File: src/rtl/ara_pkg.sv
// Shared vector load/store types plus the burst-split arithmetic.
// The global load/store unit reuses this arithmetic.
package ara_pkg;

  localparam int unsigned VLenClusterWidth = 16;
  typedef logic [VLenClusterWidth-1:0] vlen_cluster_t;

  typedef enum logic [1:0] {
    EW8  = 2'd0,
    EW16 = 2'd1,
    EW32 = 2'd2,
    EW64 = 2'd3
  } vew_e;

  typedef enum logic {
    LDST_IDLE  = 1'b0,
    LDST_ISSUE = 1'b1
  } ldst_state_e;

  localparam int unsigned AxiPageBytes = 4096;

  // Beats in the next burst. The page term uses the beat-aligned address.
  // Only the low address bits matter, because a page is at most 2^31 bytes.
  function automatic logic [8:0] burst_beats(
    input logic [31:0] addr_lo,
    input logic [31:0] beats_rem,
    input logic [31:0] max_beats,
    input logic [31:0] page_bytes,
    input logic [31:0] beat_bytes
  );
    logic [31:0] page_off;
    logic [31:0] page_beats;
    logic [31:0] beats;
    page_off   = addr_lo & (page_bytes - 32'd1) & ~(beat_bytes - 32'd1);
    page_beats = (page_bytes - page_off) / beat_bytes;
    beats      = beats_rem;
    if (max_beats < beats) beats = max_beats;
    if (page_beats < beats) beats = page_beats;
    return 9'(beats);
  endfunction

endpackage

File: src/rtl/ldst_burst_sequencer.sv
// Splits one vector memory command into page- and length-legal AXI AR/AW bursts,
// holding per-command vl/element width on sideband outputs for the align stage.
module ldst_burst_sequencer
  import ara_pkg::*;
#(
  parameter int unsigned AxiDataWidth  = 512,
  parameter int unsigned AxiAddrWidth  = 64,
  parameter int unsigned MaxBurstBeats = 256,
  parameter int unsigned PageBytes     = AxiPageBytes
) (
  input  logic                    clk_i,
  input  logic                    rst_ni,
  input  logic                    cmd_valid_i,
  output logic                    cmd_ready_o,
  input  logic [AxiAddrWidth-1:0] cmd_addr_i,
  input  vlen_cluster_t           cmd_vl_i,
  input  vew_e                    cmd_vew_i,
  input  logic                    cmd_is_load_i,
  output logic                    ar_valid_o,
  input  logic                    ar_ready_i,
  output logic                    aw_valid_o,
  input  logic                    aw_ready_i,
  output logic [AxiAddrWidth-1:0] ax_addr_o,
  output logic [7:0]              ax_len_o,
  output logic [2:0]              ax_size_o,
  output vlen_cluster_t           vl_ldst_rd_o,
  output vlen_cluster_t           vl_ldst_wr_o,
  output vew_e                    vew_ar_o,
  output vew_e                    vew_aw_o,
  output logic                    busy_o
);

  localparam int unsigned BeatBytes  = AxiDataWidth / 8;
  localparam int unsigned BeatShift  = $clog2(BeatBytes);
  localparam int unsigned BytesWidth = $bits(vlen_cluster_t) + 3;
  localparam int unsigned RemWidth   = BytesWidth + 1;

  ldst_state_e             state_q, state_d;
  logic                    cmd_ready_q, cmd_ready_d;
  logic                    is_load_q, is_load_d;
  logic [AxiAddrWidth-1:0] cur_addr_q, cur_addr_d;
  logic [RemWidth-1:0]     beats_rem_q, beats_rem_d;
  vlen_cluster_t           vl_rd_q, vl_rd_d, vl_wr_q, vl_wr_d;
  vew_e                    vew_ar_q, vew_ar_d, vew_aw_q, vew_aw_d;

  logic [BytesWidth-1:0]   cmd_bytes;
  logic [RemWidth-1:0]     cmd_span;
  logic [AxiAddrWidth-1:0] aligned_addr;
  logic [8:0]              beats;
  logic                    busy;
  logic                    ax_hs;

  always_comb begin
    state_d     = state_q;
    is_load_d   = is_load_q;
    cur_addr_d  = cur_addr_q;
    beats_rem_d = beats_rem_q;
    vl_rd_d     = vl_rd_q;
    vl_wr_d     = vl_wr_q;
    vew_ar_d    = vew_ar_q;
    vew_aw_d    = vew_aw_q;

    busy      = (state_q == LDST_ISSUE);
    cmd_bytes = BytesWidth'(cmd_vl_i) << cmd_vew_i;
    // Leading offset plus payload, rounded up to whole beats.
    cmd_span  = RemWidth'(cmd_addr_i[BeatShift-1:0]) + RemWidth'(cmd_bytes)
              + RemWidth'(BeatBytes - 1);

    beats        = burst_beats(cur_addr_q[31:0], 32'(beats_rem_q), MaxBurstBeats,
                               PageBytes, BeatBytes);
    aligned_addr = cur_addr_q & ~AxiAddrWidth'(BeatBytes - 1);
    ax_hs        = busy && (is_load_q ? ar_ready_i : aw_ready_i);

    case (state_q)
      LDST_IDLE: begin
        // A zero-length command is consumed without touching the sideband.
        if (cmd_valid_i && cmd_ready_q && (cmd_vl_i != '0)) begin
          state_d     = LDST_ISSUE;
          is_load_d   = cmd_is_load_i;
          cur_addr_d  = cmd_addr_i;
          beats_rem_d = cmd_span >> BeatShift;
          if (cmd_is_load_i) begin
            vl_rd_d  = cmd_vl_i;
            vew_ar_d = cmd_vew_i;
          end else begin
            vl_wr_d  = cmd_vl_i;
            vew_aw_d = cmd_vew_i;
          end
        end
      end
      LDST_ISSUE: begin
        if (ax_hs) begin
          beats_rem_d = beats_rem_q - RemWidth'(beats);
          cur_addr_d  = aligned_addr + (AxiAddrWidth'(beats) << BeatShift);
          if (beats_rem_q == RemWidth'(beats)) state_d = LDST_IDLE;
        end
      end
      default: state_d = LDST_IDLE;
    endcase

    cmd_ready_d = (state_d == LDST_IDLE);
  end

  always_ff @(posedge clk_i or negedge rst_ni) begin
    if (!rst_ni) begin
      state_q     <= LDST_IDLE;
      cmd_ready_q <= 1'b0;
      is_load_q   <= 1'b0;
      cur_addr_q  <= '0;
      beats_rem_q <= '0;
      vl_rd_q     <= '0;
      vl_wr_q     <= '0;
      vew_ar_q    <= EW8;
      vew_aw_q    <= EW8;
    end else begin
      state_q     <= state_d;
      cmd_ready_q <= cmd_ready_d;
      is_load_q   <= is_load_d;
      cur_addr_q  <= cur_addr_d;
      beats_rem_q <= beats_rem_d;
      vl_rd_q     <= vl_rd_d;
      vl_wr_q     <= vl_wr_d;
      vew_ar_q    <= vew_ar_d;
      vew_aw_q    <= vew_aw_d;
    end
  end

  // Payload is forced to zero outside ISSUE so idle outputs are quiet.
  assign cmd_ready_o  = cmd_ready_q;
  assign ar_valid_o   = busy && is_load_q;
  assign aw_valid_o   = busy && !is_load_q;
  assign ax_addr_o    = busy ? cur_addr_q : '0;
  assign ax_len_o     = busy ? 8'(beats - 9'd1) : 8'd0;
  assign ax_size_o    = busy ? 3'(BeatShift) : 3'd0;
  assign vl_ldst_rd_o = vl_rd_q;
  assign vl_ldst_wr_o = vl_wr_q;
  assign vew_ar_o     = vew_ar_q;
  assign vew_aw_o     = vew_aw_q;
  assign busy_o       = busy;

endmodule

File: config.mk
export PLATFORM = ihp-sg13g2
export DESIGN_NAME = ldst_burst_sequencer
export DESIGN_NICKNAME = d
export VERILOG_FILES = /design/src/rtl/ara_pkg.sv /design/src/rtl/ldst_burst_sequencer.sv
export SDC_FILE = /design/constraint.sdc
export NUM_CORES = 1
export LEC_CHECK = 0
export BUFFER_PORTS_ARGS = -buffer_cell sg13g2_buf_4
export CORE_ASPECT_RATIO = 0.7
export CORE_UTILIZATION = 49
export CTS_BUF_LIST = sg13g2_buf_4 sg13g2_buf_8
export DETAILED_ROUTE_END_ITERATION = 10
export GPL_ROUTABILITY_DRIVEN = 0
export PLACE_DENSITY_LB_ADDON = 0.05
export SLEW_MARGIN = 15
export SYNTH_ARGS = -nofsm -noshare
export SYNTH_HDL_FRONTEND = slang
export SYNTH_SLANG_ARGS = --single-unit
File: constraint.sdc
create_clock -name clk_i -period 2.6 [get_ports clk_i]
set_input_delay 0.13 -clock clk_i [delete_from_list [all_inputs] [get_ports clk_i]]
set_output_delay 0.13 -clock clk_i [all_outputs]
set_load 0.05 [all_outputs]
# Word-level counts from Yosys, hierarchy flattened
# Index checks and enable logic that the tools add are counted.
[word_totals] regBits=123 elab_cells=51
[op_classes] bitwise=3 addsub=6 shifts=1 order_cmp=2 n_reduce_logical=11 mux=16 n_eq_ne=3
[ops] cell="64-bit two-way mux" n=3
[ops] cell="64-bit case mux with 2 select lines" n=1
[ops] cell="64-bit by 15-bit adder with 64-bit output" n=1
[ops] cell="20-bit two-way mux" n=3
[ops] cell="20-bit case mux with 2 select lines" n=1
[ops] cell="26-bit by 20-bit < comparator with 1-bit output" n=1
[ops] cell="20-bit by 6-bit adder with 20-bit output, second input constant" n=1
[ops] cell="6-bit by 19-bit adder with 20-bit output" n=1
[ops] cell="20-bit by 9-bit == test with 1-bit output" n=1
[ops] cell="9-bit by 20-bit < comparator with 1-bit output, first input constant" n=1
[ops] cell="20-bit by 9-bit subtractor with 20-bit output" n=1
[ops] cell="16-bit by 2-bit << shifter with 19-bit output" n=1
[ops] cell="16-bit nonzero test" n=1
[ops] cell="13-bit by 12-bit subtractor with 14-bit output, first input constant" n=1
[ops] cell="9-bit two-way mux" n=1
[ops] cell="8-bit two-way mux" n=1
[ops] cell="8-bit by 1-bit subtractor with 8-bit output, second input constant" n=1
[ops] cell="3-bit AND reduction" n=2
[ops] cell="1-bit logical AND" n=5
[ops] cell="1-bit two-way mux" n=4
[ops] cell="2-bit AND reduction" n=2
[ops] cell="3-bit two-way mux" n=1
[ops] cell="1-bit NOT" n=3
[ops] cell="2-bit by 1-bit != test with 1-bit output, second input constant" n=1
[ops] cell="other kinds (3)" n=3

# Depth between registers and ports, before layout
# Gate-level depths: netlist (run 1).
[logic_depth] word_depth=9 ltp_mapped=18

# Worst setup path before layout (run 1)
# OpenSTA, ideal clock, no wires.
[synth_path] path_type="register to output" startpoint="register cur_addr_q[6]" endpoint="output ax_len_o[7]" setup_slack_ps=196 arrival_ps=2274 n_path_buf=4 stages_incl_launch_ff=13 required_ps=2470 cell_sequence="dfrbpq_1 > buf_4 > nor4_2 > mux2_2 > or3_1 > o21ai_1 > buf_2 > and2_1 > a21o_1 > buf_1 > a21oi_1 > nor3_1 > buf_1"
[synth_between] elab_chain_cells=5
[synth_lines] item="start: declaration" line="ldst_burst_sequencer.sv:41" text="logic [AxiAddrWidth-1:0] cur_addr_q, cur_addr_d;"
[synth_lines] item="start signal: assignment" line="ldst_burst_sequencer.sv:119" text="cur_addr_q <= cur_addr_d;"
[synth_lines] item="13-bit by 12-bit subtractor with 14-bit output (*)" line="ara_pkg.sv:35" text="page_beats = (page_bytes - page_off) / beat_bytes;"
[synth_lines] item="26-bit by 20-bit < comparator with 1-bit output" line="ara_pkg.sv:38" text="if (page_beats < beats) beats = page_beats;"
[synth_lines] item="9-bit two-way mux (*)" line="ara_pkg.sv:38"
[synth_lines] item="8-bit by 1-bit subtractor with 8-bit output (*)" line="ldst_burst_sequencer.sv:133" text="assign ax_len_o = busy ? 8'(beats - 9'd1) : 8'd0;"
[synth_lines] item="8-bit two-way mux (*)" line="ldst_burst_sequencer.sv:133"
[synth_lines] item="end: declaration" line="ldst_burst_sequencer.sv:24" text="output logic [7:0] ax_len_o,"
# Every way passes the cells marked *; elsewhere a longest branch is shown, timed or not.

# Worst setup path after layout (run 1)
[layout_path] startpoint="register cur_addr_q[9]" endpoint="register cur_addr_q[57]"
[layout_between] elab_chain_cells=6
[layout_lines] item="13-bit by 12-bit subtractor with 14-bit output" line="ara_pkg.sv:35"
[layout_lines] item="26-bit by 20-bit < comparator with 1-bit output" line="ara_pkg.sv:38"
[layout_lines] item="9-bit two-way mux" line="ara_pkg.sv:38"
[layout_lines] item="64-bit by 15-bit adder with 64-bit output (*)" line="ldst_burst_sequencer.sv:94" text="cur_addr_d = aligned_addr + (AxiAddrWidth'(beats) << BeatShift);"
[layout_lines] item="64-bit two-way mux (*)" line="ldst_burst_sequencer.sv:92" text="if (ax_hs) begin"
[layout_lines] item="64-bit case mux with 2 select lines (*)" line="ldst_burst_sequencer.sv:74" text="case (state_q)"
# Every way passes the cells marked *; elsewhere a longest branch is shown, timed or not. The select of a mux whose other input is x is not followed.
# A chain may end at the register's enable or synchronous reset.

==> flow_metrics.env, run 1 <==
export IMPL_fmax_ghz=0.404
export IMPL_area_growth_pct=25.1
export IMPL_clock_latency_ns=0.30
export IMPL_holdCritPathClass="in2reg"
export IMPL_rows=40
export IMPL_synth_xor_area_share_pct=2.51
export IMPL_grt_max_degree=17
export IMPL_drt_iter0_drc=545
export IMPL_synth_top_cell_area_share_pct=36.0
export IMPL_clkTransAtPathRegs_ns=0.03
export IMPL_placed_cells=1410
export IMPL_ff2ff_setup_slack_ns=0.12
export IMPL_grt_pass1_vias=9838
export IMPL_drt_vias_per_instance=6.43
export IMPL_syn_inst=1203
export IMPL_skew_ns=0.00750
export IMPL_die_w_um=256
export IMPL_drv_cap=0
export IMPL_io_pin_count=203
export IMPL_synth_simple_gate_area_share_pct=30.6
export IMPL_worstReg2RegEnd="cur_addr_q[57]"
export IMPL_setup_viol=0
export IMPL_metal2_length_um=20300
export IMPL_powerDensity_mw_per_mm2=500
export IMPL_startpoint="cur_addr_q[9]"
export IMPL_p_comb_share_pct=43.0
export IMPL_clockBufferDepth=3
export IMPL_dieArea_sq_mm=0.0486
export IMPL_dp_hpwl_um=33400
export IMPL_multi_input_area_sq_mm=0.00941
export IMPL_synth_compound_area_share_pct=15.3
export IMPL_cts_sinks=123
export IMPL_required_ns=2.76
export IMPL_maxSlewHeadroom_pct=86.4
export IMPL_diodes=0
export IMPL_finalCritPeriodShare_pct=95.3
export IMPL_root_buffer="buf_8"
export IMPL_reg2reg_depth=13
export IMPL_cts_inserted_buffers=49
export IMPL_metal4WireLength_um=1100
export IMPL_tap_cells=0
export IMPL_ys_seq_area_share_pct=36.0
export IMPL_peakVddDrop_uv=20800
export IMPL_via_count=9523
export IMPL_muxShareOfSynthArea_pct=7.73
export IMPL_seq_power_share_pct=37.2
export IMPL_track_usage_pct=11.3
export IMPL_cts_tree="built"
export IMPL_fin_cells=1482
export IMPL_finalSetupTns_ns=0
export IMPL_leakage_nw=915
export IMPL_start_util_pct=50.3
export IMPL_violations="fanout limit"
export IMPL_cp_end_kind="flop"
export IMPL_swShare_pct=36.7
export IMPL_grt_overflow=0
export IMPL_netlist_area_sq_mm=0.0168
export IMPL_numPortBuffers=201
export IMPL_wl_per_cell_um=28.5
export IMPL_final_area_sq_mm=0.0210
export IMPL_final_hold_violation_count=0
export IMPL_htreeDepth=5
export IMPL_drcViolationCount=0
export IMPL_die_h_um=190
export IMPL_ant_nets=0
export IMPL_drive_gt1_share_pct=18.4
export IMPL_drt_wl_total_um=42300
export IMPL_synth_area_leaders="dfrbpq_1 (36%), mux2_1 (6.9%), o21ai_1 (5.8%), nor2_1 (5.4%), and2_1 (4.5%)"
export IMPL_place_area_sq_mm=0.0196
export IMPL_grt_pass1_wl_um=65900
export IMPL_tightest_slew_ns=0.341
export IMPL_timing_rr_start="cur_addr_q[9]"
export IMPL_avgSynthCellArea_sq_um=13.9
export IMPL_nets=1567
export IMPL_synth_seq_cells=123
export IMPL_synth_distinct_cells=38
export IMPL_synth_fp_nets=1291
export IMPL_metal3_length_um=20800
export IMPL_coreArea_sq_mm=0.0333
export IMPL_timing_critical_path_arrival_ns=2.64
export IMPL_drtPass1Iterations=5
export IMPL_startpoint_type="flop"
export IMPL_regArea_sq_mm=0.00603
export IMPL_status="finished, violations left"
export IMPL_fin_hold_ws_ns=0.0113
export IMPL_synth_top_area_cell="dfrbpq_1"
export IMPL_pwr_share_clk_pct=19.8
export IMPL_period_needed_ns=2.48
export IMPL_critPathMaxFanout=8
export IMPL_p_int_w=0.00664
export IMPL_p_sw_w=0.00385
export IMPL_synth_comb_area_leader="simple AND/OR/NAND/NOR gates"
export IMPL_slew_violations=0
export IMPL_synth_flop_cell="dfrbpq_1"
export IMPL_yosys_warnings=1
export IMPL_antenna_found_initial=0
export IMPL_fanout_violations=1
export IMPL_worstSetupPathType="reg2reg"
export IMPL_fillers=1778
export IMPL_crit_end="cur_addr_q[57]"
export IMPL_finalPower_w=0.0105
-- how the worst min path moves through the flow --
stage,end,start,cells after the start,slack (ns)
2_1_floorplan,beats_rem_q[0],rst_ni,0,0.23
3_3_place_gp,cur_addr_q[1],cur_addr_q[1],2,0.27
3_5_place_dp,cur_addr_q[1],cur_addr_q[1],2,0.28
4_1_cts,cur_addr_q[57],cmd_addr_i[57],3,0.0007
5_1_grt,cur_addr_q[12],cmd_addr_i[12],3,0.001
6_report,cur_addr_q[12],cmd_addr_i[12],3,0.01
-- cells in the mapped netlist (2+ instances only) --
master,instances
nand4_1,24
a21o_1,17
xnor2_1,20
buf_8,6
nand3b_1,5
and4_1,20
buf_1,98
or2_1,13
xor2_1,9
dfrbpq_1,123
nor4_1,24
buf_2,18
nor2b_1,12
or3_1,11
a21oi_1,59
inv_1,47
nand3_1,41
buf_4,3
nor4_2,4
nand2_2,2
and2_1,84
mux4_1,3
mux2_1,64
nand2b_1,42
and3_1,14
nand2_1,95
a22oi_1,28
nor2_1,124
a21oi_2,3
a221oi_1,33
nor3_1,34
o21ai_1,108
or4_1,10
-- registers in the layout, indices dropped and copies added, names as in the netlist --
signal        count
cur_addr_q       64
vl_ldst_wr_o     16
beats_rem_q      20
vew_ar_o          2
cmd_ready_o       1
vew_aw_o          2
vl_ldst_rd_o     16
is_load_q         1
busy_o            1
-- cell families after synthesis --
logic type      after synthesis
xor+xnor                     29
flops                       123
simple gates                562
other cells                   1
buf+inv                     172
compound gates              248
mux                          68
-- repair_timing --
action,CTS,global route
setup buffers,2,10
resized for setup,0,3
hold buffers,3,3
pin swaps,1,6
endpoints found under the setup margin,3,46
hold endpoints to repair,3,3
-- critical path: stages (launching register included) --
cell	delay [ns]
dfrbpq_1	0.24
buf_1	0.15
o21ai_1	0.10
a221oi_1	0.25
nand2_1	0.15
o21ai_1	0.22
buf_1	0.14
a21o_1	0.11
and4_1	0.22
a21o_1	0.21
nand2_2	0.15
buf_2	0.16
and4_1	0.11
nor4_1	0.13
-- layer usage --
| layer | vias up | global-route usage [%] | share of wire, % |
|---|---|---|---|
| Metal5 | - | 0 | 0.033 |
| Metal4 | 2 | 0.00893 | 2.6 |
| Metal3 | 239 | 20.6 | 49 |
| Metal2 | 4436 | 25.0 | 48 |
| Metal1 | 4846 | - | - |
-- per-stage QoR --
step | setup WS (ns) | util [%]
after floorplan | 0.196 | -
after CTS | 0.0585 | 62.5
after global placement | 0.0883 | 58.8
after detailed placement | -0.0539 | 58.8
final | 0.122 | 62.9
after global routing | -0.0335 | 62.9
-- area by class of cell --
type	count	share of cell area, %
multi-input cells	907	44.9
flip-flops and latches	123	28.7
repair buffers	350	19.5
clock buffers	49	5.51
inverters	47	1.22
clock inverters	5	0.130
tie cells	1	0.0346
-- power groups by stage --
stage	Sequential, W	Clock [W]	Combinational, W
after floorplan	0.00410	0	0.00279
after global routing	0.00397	0.00217	0.00485
after detailed placement	0.00391	0	0.00444
after global placement	0.00390	0	0.00440
final	0.00390	0.00207	0.00451
after CTS	0.00390	0.00207	0.00447
-- placed cells by master (no fill, tap or decap), types with 24 or more instances in the layout --
| cell type | synthesis | layout |
|---|---|---|
| a21oi_1 | 59 | 58 |
| a221oi_1 | 33 | 33 |
| a22oi_1 | 28 | 28 |
| and2_1 | 84 | 84 |
| buf_1 | 98 | 135 |
| buf_4 | 3 | 201 |
| buf_8 | 6 | 50 |
| dfrbpq_1 | 123 | 123 |
| inv_1 | 47 | 52 |
| mux2_1 | 64 | 64 |
| nand2_1 | 95 | 95 |
| nand2b_1 | 42 | 42 |
| nand3_1 | 41 | 41 |
| nand4_1 | 24 | 24 |
| nor2_1 | 124 | 124 |
| nor3_1 | 34 | 34 |
| nor4_1 | 24 | 24 |
| o21ai_1 | 108 | 108 |
Note: power is estimated with default switching activity, not from simulation.
==> inputs of run 2 (changes only) <==
--- a/config.mk
+++ b/config.mk
@@ -5,6 +5,7 @@
 export SDC_FILE = /design/constraint.sdc
 export NUM_CORES = 1
 export LEC_CHECK = 0
+export ABC_AREA = 1
 export BUFFER_PORTS_ARGS = -buffer_cell sg13g2_buf_4
 export CORE_ASPECT_RATIO = 0.7
 export CORE_UTILIZATION = 49
@@ -12,6 +13,7 @@
 export DETAILED_ROUTE_END_ITERATION = 10
 export GPL_ROUTABILITY_DRIVEN = 0
 export PLACE_DENSITY_LB_ADDON = 0.05
+export RECOVER_POWER = 100
 export SLEW_MARGIN = 15
 export SYNTH_ARGS = -nofsm -noshare
 export SYNTH_HDL_FRONTEND = slang
==> run 2 against run 1 <==
  * The run ends with fanout limit, setup timing unresolved
  * Clock-buffer cell count is the same
  * Maximum frequency shrank 26%
  * Global-route usage grew 1.0 points
  * Flip-flop and latch count is the same
  * Cell area grew 7.6%
  * Largest cell class unchanged
  * Largest power group unchanged
  * Highest routed layer unchanged
==> flow_metrics.env, run 2 <==
export IMPL_drt_wl_total_um=44700
export IMPL_drive_gt1_share_pct=18.5
export IMPL_cts_inserted_buffers=49
export IMPL_ys_seq_area_share_pct=38.2
export IMPL_skew_ns=0.00818
export IMPL_synth_fp_nets=1389
export IMPL_fmax_ghz=0.298
export IMPL_setup_viol=67
export IMPL_reg_top3="cur_addr_q x64, beats_rem_q x20"
export IMPL_clockBufferDepth=3
export IMPL_track_usage_pct=12.3
export IMPL_rows=39
export IMPL_synth_seq_cells=123
export IMPL_via_count=10700
export IMPL_numPortBuffers=201
export IMPL_powerDensity_mw_per_mm2=583
export IMPL_final_hold_violation_count=0
export IMPL_required_ns=2.78
export IMPL_syn_inst=1301
export IMPL_drcViolationCount=0
export IMPL_ys_top_cells_by_count="nand2_1 (247), inv_1 (212), dfrbpq_1 (123)"
export IMPL_clock_latency_ns=0.30
export IMPL_drv_cap=0
export IMPL_regMostFlops="cur_addr_q"
export IMPL_leakage_nw=705
export IMPL_io_pin_count=203
export IMPL_netlist_area_sq_mm=0.0158
export IMPL_status="finished, violations left"
export IMPL_post_place_ws_ns=-0.523
export IMPL_synth_flop_cell="dfrbpq_1"
export IMPL_grt_overflow=0
export IMPL_start_util_pct=50.0
export IMPL_yosys_warnings=1
export IMPL_fanout_violations=1
export IMPL_peakVddDrop_uv=12000
export IMPL_synth_distinct_cells=31
export IMPL_die_w_um=249
export IMPL_final_common_cell="buf_1"
export IMPL_cts_sinks=123
export IMPL_worstSetupPathType="reg2reg"
export IMPL_critPathMaxFanout=4
export IMPL_maxSlewHeadroom_pct=85.4
export IMPL_grt_pass1_vias=10700
export IMPL_yosysMostFrequentCell="nand2_1"
export IMPL_dieArea_sq_mm=0.0461
export IMPL_max_stage_delay_ns=0.19
export IMPL_largest_register_ffs=64
export IMPL_die_h_um=185
export IMPL_violations="fanout limit, setup timing"
export IMPL_synth_top_area_cell="dfrbpq_1"
export IMPL_setup_slack_ns=-0.760
export IMPL_area_growth_pct=43.1
export IMPL_grt_max_degree=17
export IMPL_cts_tree="built"
export IMPL_tightest_slew_ns=0.366
export IMPL_synth_top_cell_area_share_pct=38.2
export IMPL_startpoint_type="flop"
export IMPL_wl_per_cell_um=23.7
export IMPL_slew_violations=0
export IMPL_grt_pass1_wl_um=67800
export IMPL_tap_cells=0
export IMPL_fin_cells=1883
export IMPL_finalCritPeriodShare_pct=129
export IMPL_rsz0062_at_grt="yes"
export IMPL_synth_area_leaders="dfrbpq_1 (38%), nand2_1 (11%), inv_1 (7.3%), o21ai_1 (6.3%), a21oi_1 (6.2%)"
export IMPL_drt_vias_per_instance=5.67
export IMPL_root_buffer="buf_8"
export IMPL_holdCritPathClass="in2reg"
export IMPL_path_common_cell="buf_1"
export IMPL_nets=1968
export IMPL_coreArea_sq_mm=0.0315
export IMPL_cp_slowest_cell="nor3_2"
export IMPL_clkTransAtPathRegs_ns=0.03
export IMPL_dp_hpwl_um=33000
export IMPL_placed_cells=1687
export IMPL_diodes=0
export IMPL_antenna_found_initial=0
export IMPL_avgSynthCellArea_sq_um=12.1
export IMPL_ant_nets=0
export IMPL_timing_critical_path_arrival_ns=3.54
export IMPL_drt_iter0_drc=663
export IMPL_drtPass1Iterations=5
export IMPL_mostFrequentLayoutCells="buf_1 (426), nand2_1 (221), inv_1 (210)"
export IMPL_cp_end_kind="flop"
export IMPL_htreeDepth=5
export IMPL_period_needed_ns=3.36
run 2: changes by cell type after synthesis, sizes merged, moves of 15 or more:
cell | before | now
a21oi | 62 | 108
and2 | 84 | 3
and4 | 20 | 0
buf | 125 | 75
inv | 47 | 215
mux2 | 65 | 5
nand2 | 97 | 259
nand2b | 43 | 11
nand3 | 41 | 64
nor3 | 35 | 54
nor4 | 28 | 13
run 2: repair_timing:
| action | in CTS | in global routing |
|---|---|---|
| hold endpoints to repair | 1 | 1 |
| hold buffers | 1 | 1 |
| pin swaps | 20 | 62 |
| setup endpoints to repair | 57 | 74 |
| gates cloned | 0 | 0 |
| setup buffers | 125 | 49 |
| gates resized for setup | 57 | 78 |
run 2: layout make-up:
class | count | area [sq um]
clock inverters | 5 | 27.2
repair buffers | 603 | 5740
clock buffers | 49 | 1160
fillers | 1612 | 8940
flip-flops and latches | 123 | 6030
tie cells | 1 | 7.26
multi-input cells | 887 | 8390
inverters | 215 | 1200
run 2: per-stage QoR:
| stage | utilization [%] | setup TNS, ns | instance area (sq um) | power (W) | hold slack [ns] |
|---|---|---|---|---|---|
| 4_1_cts | 71.1 | -14.70 | 22400 | 0.0128 | 0.0103 |
| 5_1_grt | 71.6 | -42.17 | 22500 | 0.0139 | 0.0200 |
| 2_1_floorplan | - | -5.81 | 15800 | 0.00781 | 0.227 |
| 3_3_place_gp | 63.8 | -9.56 | 20100 | 0.00999 | 0.256 |
| 3_5_place_dp | 63.8 | -14.79 | 20100 | 0.0101 | 0.256 |
| 6_report | 71.6 | -27.95 | 22500 | 0.0131 | 0.0421 |
run 2: cell families (layout without fill, tap and decap cells):
| kind of cell | after synthesis | after routing | synth area share, % |
|---|---|---|---|
| other cells | 1 | 1 | 0.0461 |
| buf+inv | 290 | 872 | 11.2 |
| xor+xnor | 25 | 25 | 2.30 |
| simple gates | 568 | 568 | 29.4 |
| compound gates | 289 | 289 | 18.2 |
| flops | 123 | 123 | 38.2 |
| mux | 5 | 5 | 0.576 |
run 2: path summary, 6_finish.rpt:
| path | from | endpoint | slack (ns) | depth (start not counted) |
|---|---|---|---|---|
| max in group asynchronous | rst_ni | busy_o | 1.61 | 4 |
| min reg2reg | beats_rem_q[19] | beats_rem_q[19] | 0.27 | 2 |
| max reg2reg | cur_addr_q[6] | cur_addr_q[45] | -0.76 | 34 |
| max | cur_addr_q[6] | cur_addr_q[45] | -0.76 | 34 |
| min | cmd_vl_i[8] | vl_ldst_rd_o[8] | 0.04 | 3 |
| min in group asynchronous | rst_ni | cur_addr_q[36] | 0.19 | 1 |
run 2: critical path: cells and delay by family, from the launching register on:
family                    cells  cell delay, ns
AOI/OAI and AO/OA             3            0.17
xor gates and xnor gates      1            0.16
buffers and inverters        11            0.92
DFF                           1            0.18
and+or+nand+nor              19            1.78
run 2: power breakdown:
| part | internal (W) | switching, W |
|---|---|---|
| logic | 0.00262 | 0.00430 |
| registers | 0.00371 | 0.000417 |
| clock network | 0.00138 | 0.000709 |
| total | 0.00771 | 0.00543 |
run 2: metal layers:
| metal | wire (um) | share of wire, % | vias to the layer above | GRT usage (%) |
|---|---|---|---|---|
| Metal5 | 7 | 0.016 | - | 0.0226 |
| Metal3 | 21000 | 47 | 288 | 21.4 |
| Metal2 | 21900 | 49 | 4903 | 28.4 |
| Metal1 | - | - | 5489 | - |
| Metal4 | 1750 | 3.9 | 6 | 0.297 |
==> inputs of run 3 (changes only) <==
==> constraint.sdc (replaced) <==
create_clock -name clk_i -period 2.8 [get_ports clk_i]
set_input_delay 0.14 -clock clk_i [delete_from_list [all_inputs] [get_ports clk_i]]
set_output_delay 0.14 -clock clk_i [all_outputs]
set_load 0.05 [all_outputs]
==> run 3 against run 2 <==
  * The flow still finishes with violations (fanout limit, setup timing)
  * Global-route usage decreased by 0.32 points
  * Largest power group unchanged
  * Clock power down 8%
  * Cell area shrank 5.4%
  * Maximum frequency increased by 4.9%
  * Die area unchanged
  * Critical path depth shrank 1
==> flow_metrics.env, run 3 (synthesized netlist as in run 2, its figures left out) <==
export IMPL_path_delay_family="simple AND/OR/NAND/NOR gates"
export IMPL_powerDensity_mw_per_mm2=527
export IMPL_cts_sinks=123
export IMPL_htreeDepth=5
export IMPL_startpoint_type="flop"
export IMPL_path_common_cell="nand2_2"
export IMPL_tap_cells=0
export IMPL_drt_wl_total_um=41800
export IMPL_start_util_pct=50.0
export IMPL_diodes=0
export IMPL_nets=1850
export IMPL_grt_pass1_wl_um=66200
export IMPL_reg_top3="cur_addr_q x64, beats_rem_q x20"
export IMPL_rows=39
export IMPL_root_buffer="buf_8"
export IMPL_max_stage_delay_ns=0.19
export IMPL_largest_register_ffs=64
export IMPL_grt_max_degree=17
export IMPL_mostFrequentLayoutCells="buf_1 (342), nand2_1 (227), inv_1 (211)"
export IMPL_clockBufferDepth=3
export IMPL_cp_slowest_cell="nor3_2"
export IMPL_cts_inserted_buffers=49
export IMPL_ant_nets=0
export IMPL_coreArea_sq_mm=0.0315
export IMPL_place_area_sq_mm=0.0199
export IMPL_skew_ns=0.00727
export IMPL_tightest_slew_ns=0.345
export IMPL_status="finished, violations left"
export IMPL_numPortBuffers=201
export IMPL_cts_tree="built"
export IMPL_regMostFlops="cur_addr_q"
export IMPL_grt_overflow=0
export IMPL_required_ns=2.99
export IMPL_slew_violations=0
export IMPL_drive_gt1_share_pct=17.1
export IMPL_drv_cap=0
export IMPL_violations="fanout limit, setup timing"
export IMPL_finalPower_w=0.0112
export IMPL_io_pin_count=203
export IMPL_setup_slack_ns=-0.404
export IMPL_cp_end_kind="flop"
export IMPL_period_needed_ns=3.20
export IMPL_via_count=10100
export IMPL_timing_critical_path_arrival_ns=3.39
export IMPL_setup_viol=38
export IMPL_area_growth_pct=35.3
export IMPL_final_hold_violation_count=0
export IMPL_final_common_cell="buf_1"
export IMPL_rsz0062_at_grt="yes"
export IMPL_track_usage_pct=12.0
export IMPL_peakVddDrop_uv=13500
export IMPL_drcViolationCount=0
export IMPL_clock_latency_ns=0.31
export IMPL_antenna_found_initial=0
export IMPL_critPathMaxFanout=4
export IMPL_dieArea_sq_mm=0.0461
export IMPL_die_w_um=249
export IMPL_worstSetupPathType="reg2reg"
export IMPL_final_area_sq_mm=0.0213
export IMPL_die_h_um=185
export IMPL_leakage_nw=756
export IMPL_fanout_violations=1
export IMPL_grt_pass1_vias=10500
export IMPL_drtPass1Iterations=4
export IMPL_clkTransAtPathRegs_ns=0.03
export IMPL_drt_vias_per_instance=5.71
export IMPL_wl_per_cell_um=23.7
export IMPL_post_place_ws_ns=-0.261
export IMPL_holdCritPathClass="in2reg"
export IMPL_drt_iter0_drc=531
export IMPL_cp_buffers_inverters=4
export IMPL_maxSlewHeadroom_pct=86.2
export IMPL_dp_hpwl_um=32600
export IMPL_post_route_util_pct=67.7
export IMPL_finalCritPeriodShare_pct=114
export IMPL_fmax_ghz=0.312
[run 3: layer usage]
| layer | routed length [um] | global-route usage, % | part of all wire (%) |
|---|---|---|---|
| Metal2 | 20700 | 27.7 | 50 |
| Metal3 | 20000 | 20.8 | 48 |
| Metal4 | 1010 | 0.297 | 2.4 |
| Metal5 | 0 | 0 | 0 |
[run 3: worst paths after layout]
| check | slack (ns) | startpoint | endpoint | depth (start not counted) |
|---|---|---|---|---|
| setup / recovery | -0.40 | cur_addr_q[7] | cur_addr_q[58] | 33 |
| hold / removal | 0.05 | cmd_vl_i[3] | vl_ldst_wr_o[3] | 2 |
| setup reg to reg | -0.40 | cur_addr_q[7] | cur_addr_q[58] | 33 |
| hold reg to reg | 0.27 | beats_rem_q[19] | beats_rem_q[19] | 2 |
| max in group asynchronous | 1.83 | rst_ni | cur_addr_q[26] | 4 |
| min in group asynchronous | 0.16 | rst_ni | cur_addr_q[61] | 1 |
[run 3: through the flow]
step                      TNS (ns)  instances  hold slack, ns
after CTS                    -7.60       1793         0.00505
final                       -10.10       1765          0.0482
after global placement       -3.62       1655           0.260
after global routing        -24.90       1765          0.0208
after floorplan              -1.03       1301           0.237
after detailed placement     -5.85       1655           0.259
[run 3: power by group]
part | switching [W] | internal, W
registers | 0.000387 | 0.00344
logic | 0.00358 | 0.00191
clock network | 0.000635 | 0.00128
[run 3: layout make-up]
cell class,count,area [sq um]
multi-input cells,887,8310
flip-flops and latches,123,6030
tie cells,1,7.26
clock buffers,49,1160
fillers,1732,10200
inverters,215,1190
repair buffers,485,4600
clock inverters,5,27.2
[run 3: timing repair]
action / 4_1_cts / 5_1_grt
setup endpoints to repair: 41 / 73
hold buffers: 0 / 2
pin swaps: 18 / 44
gates resized for setup: 50 / 69
hold endpoints to repair: 0 / 2
cloned: 0 / 0
setup buffers: 87 / 37
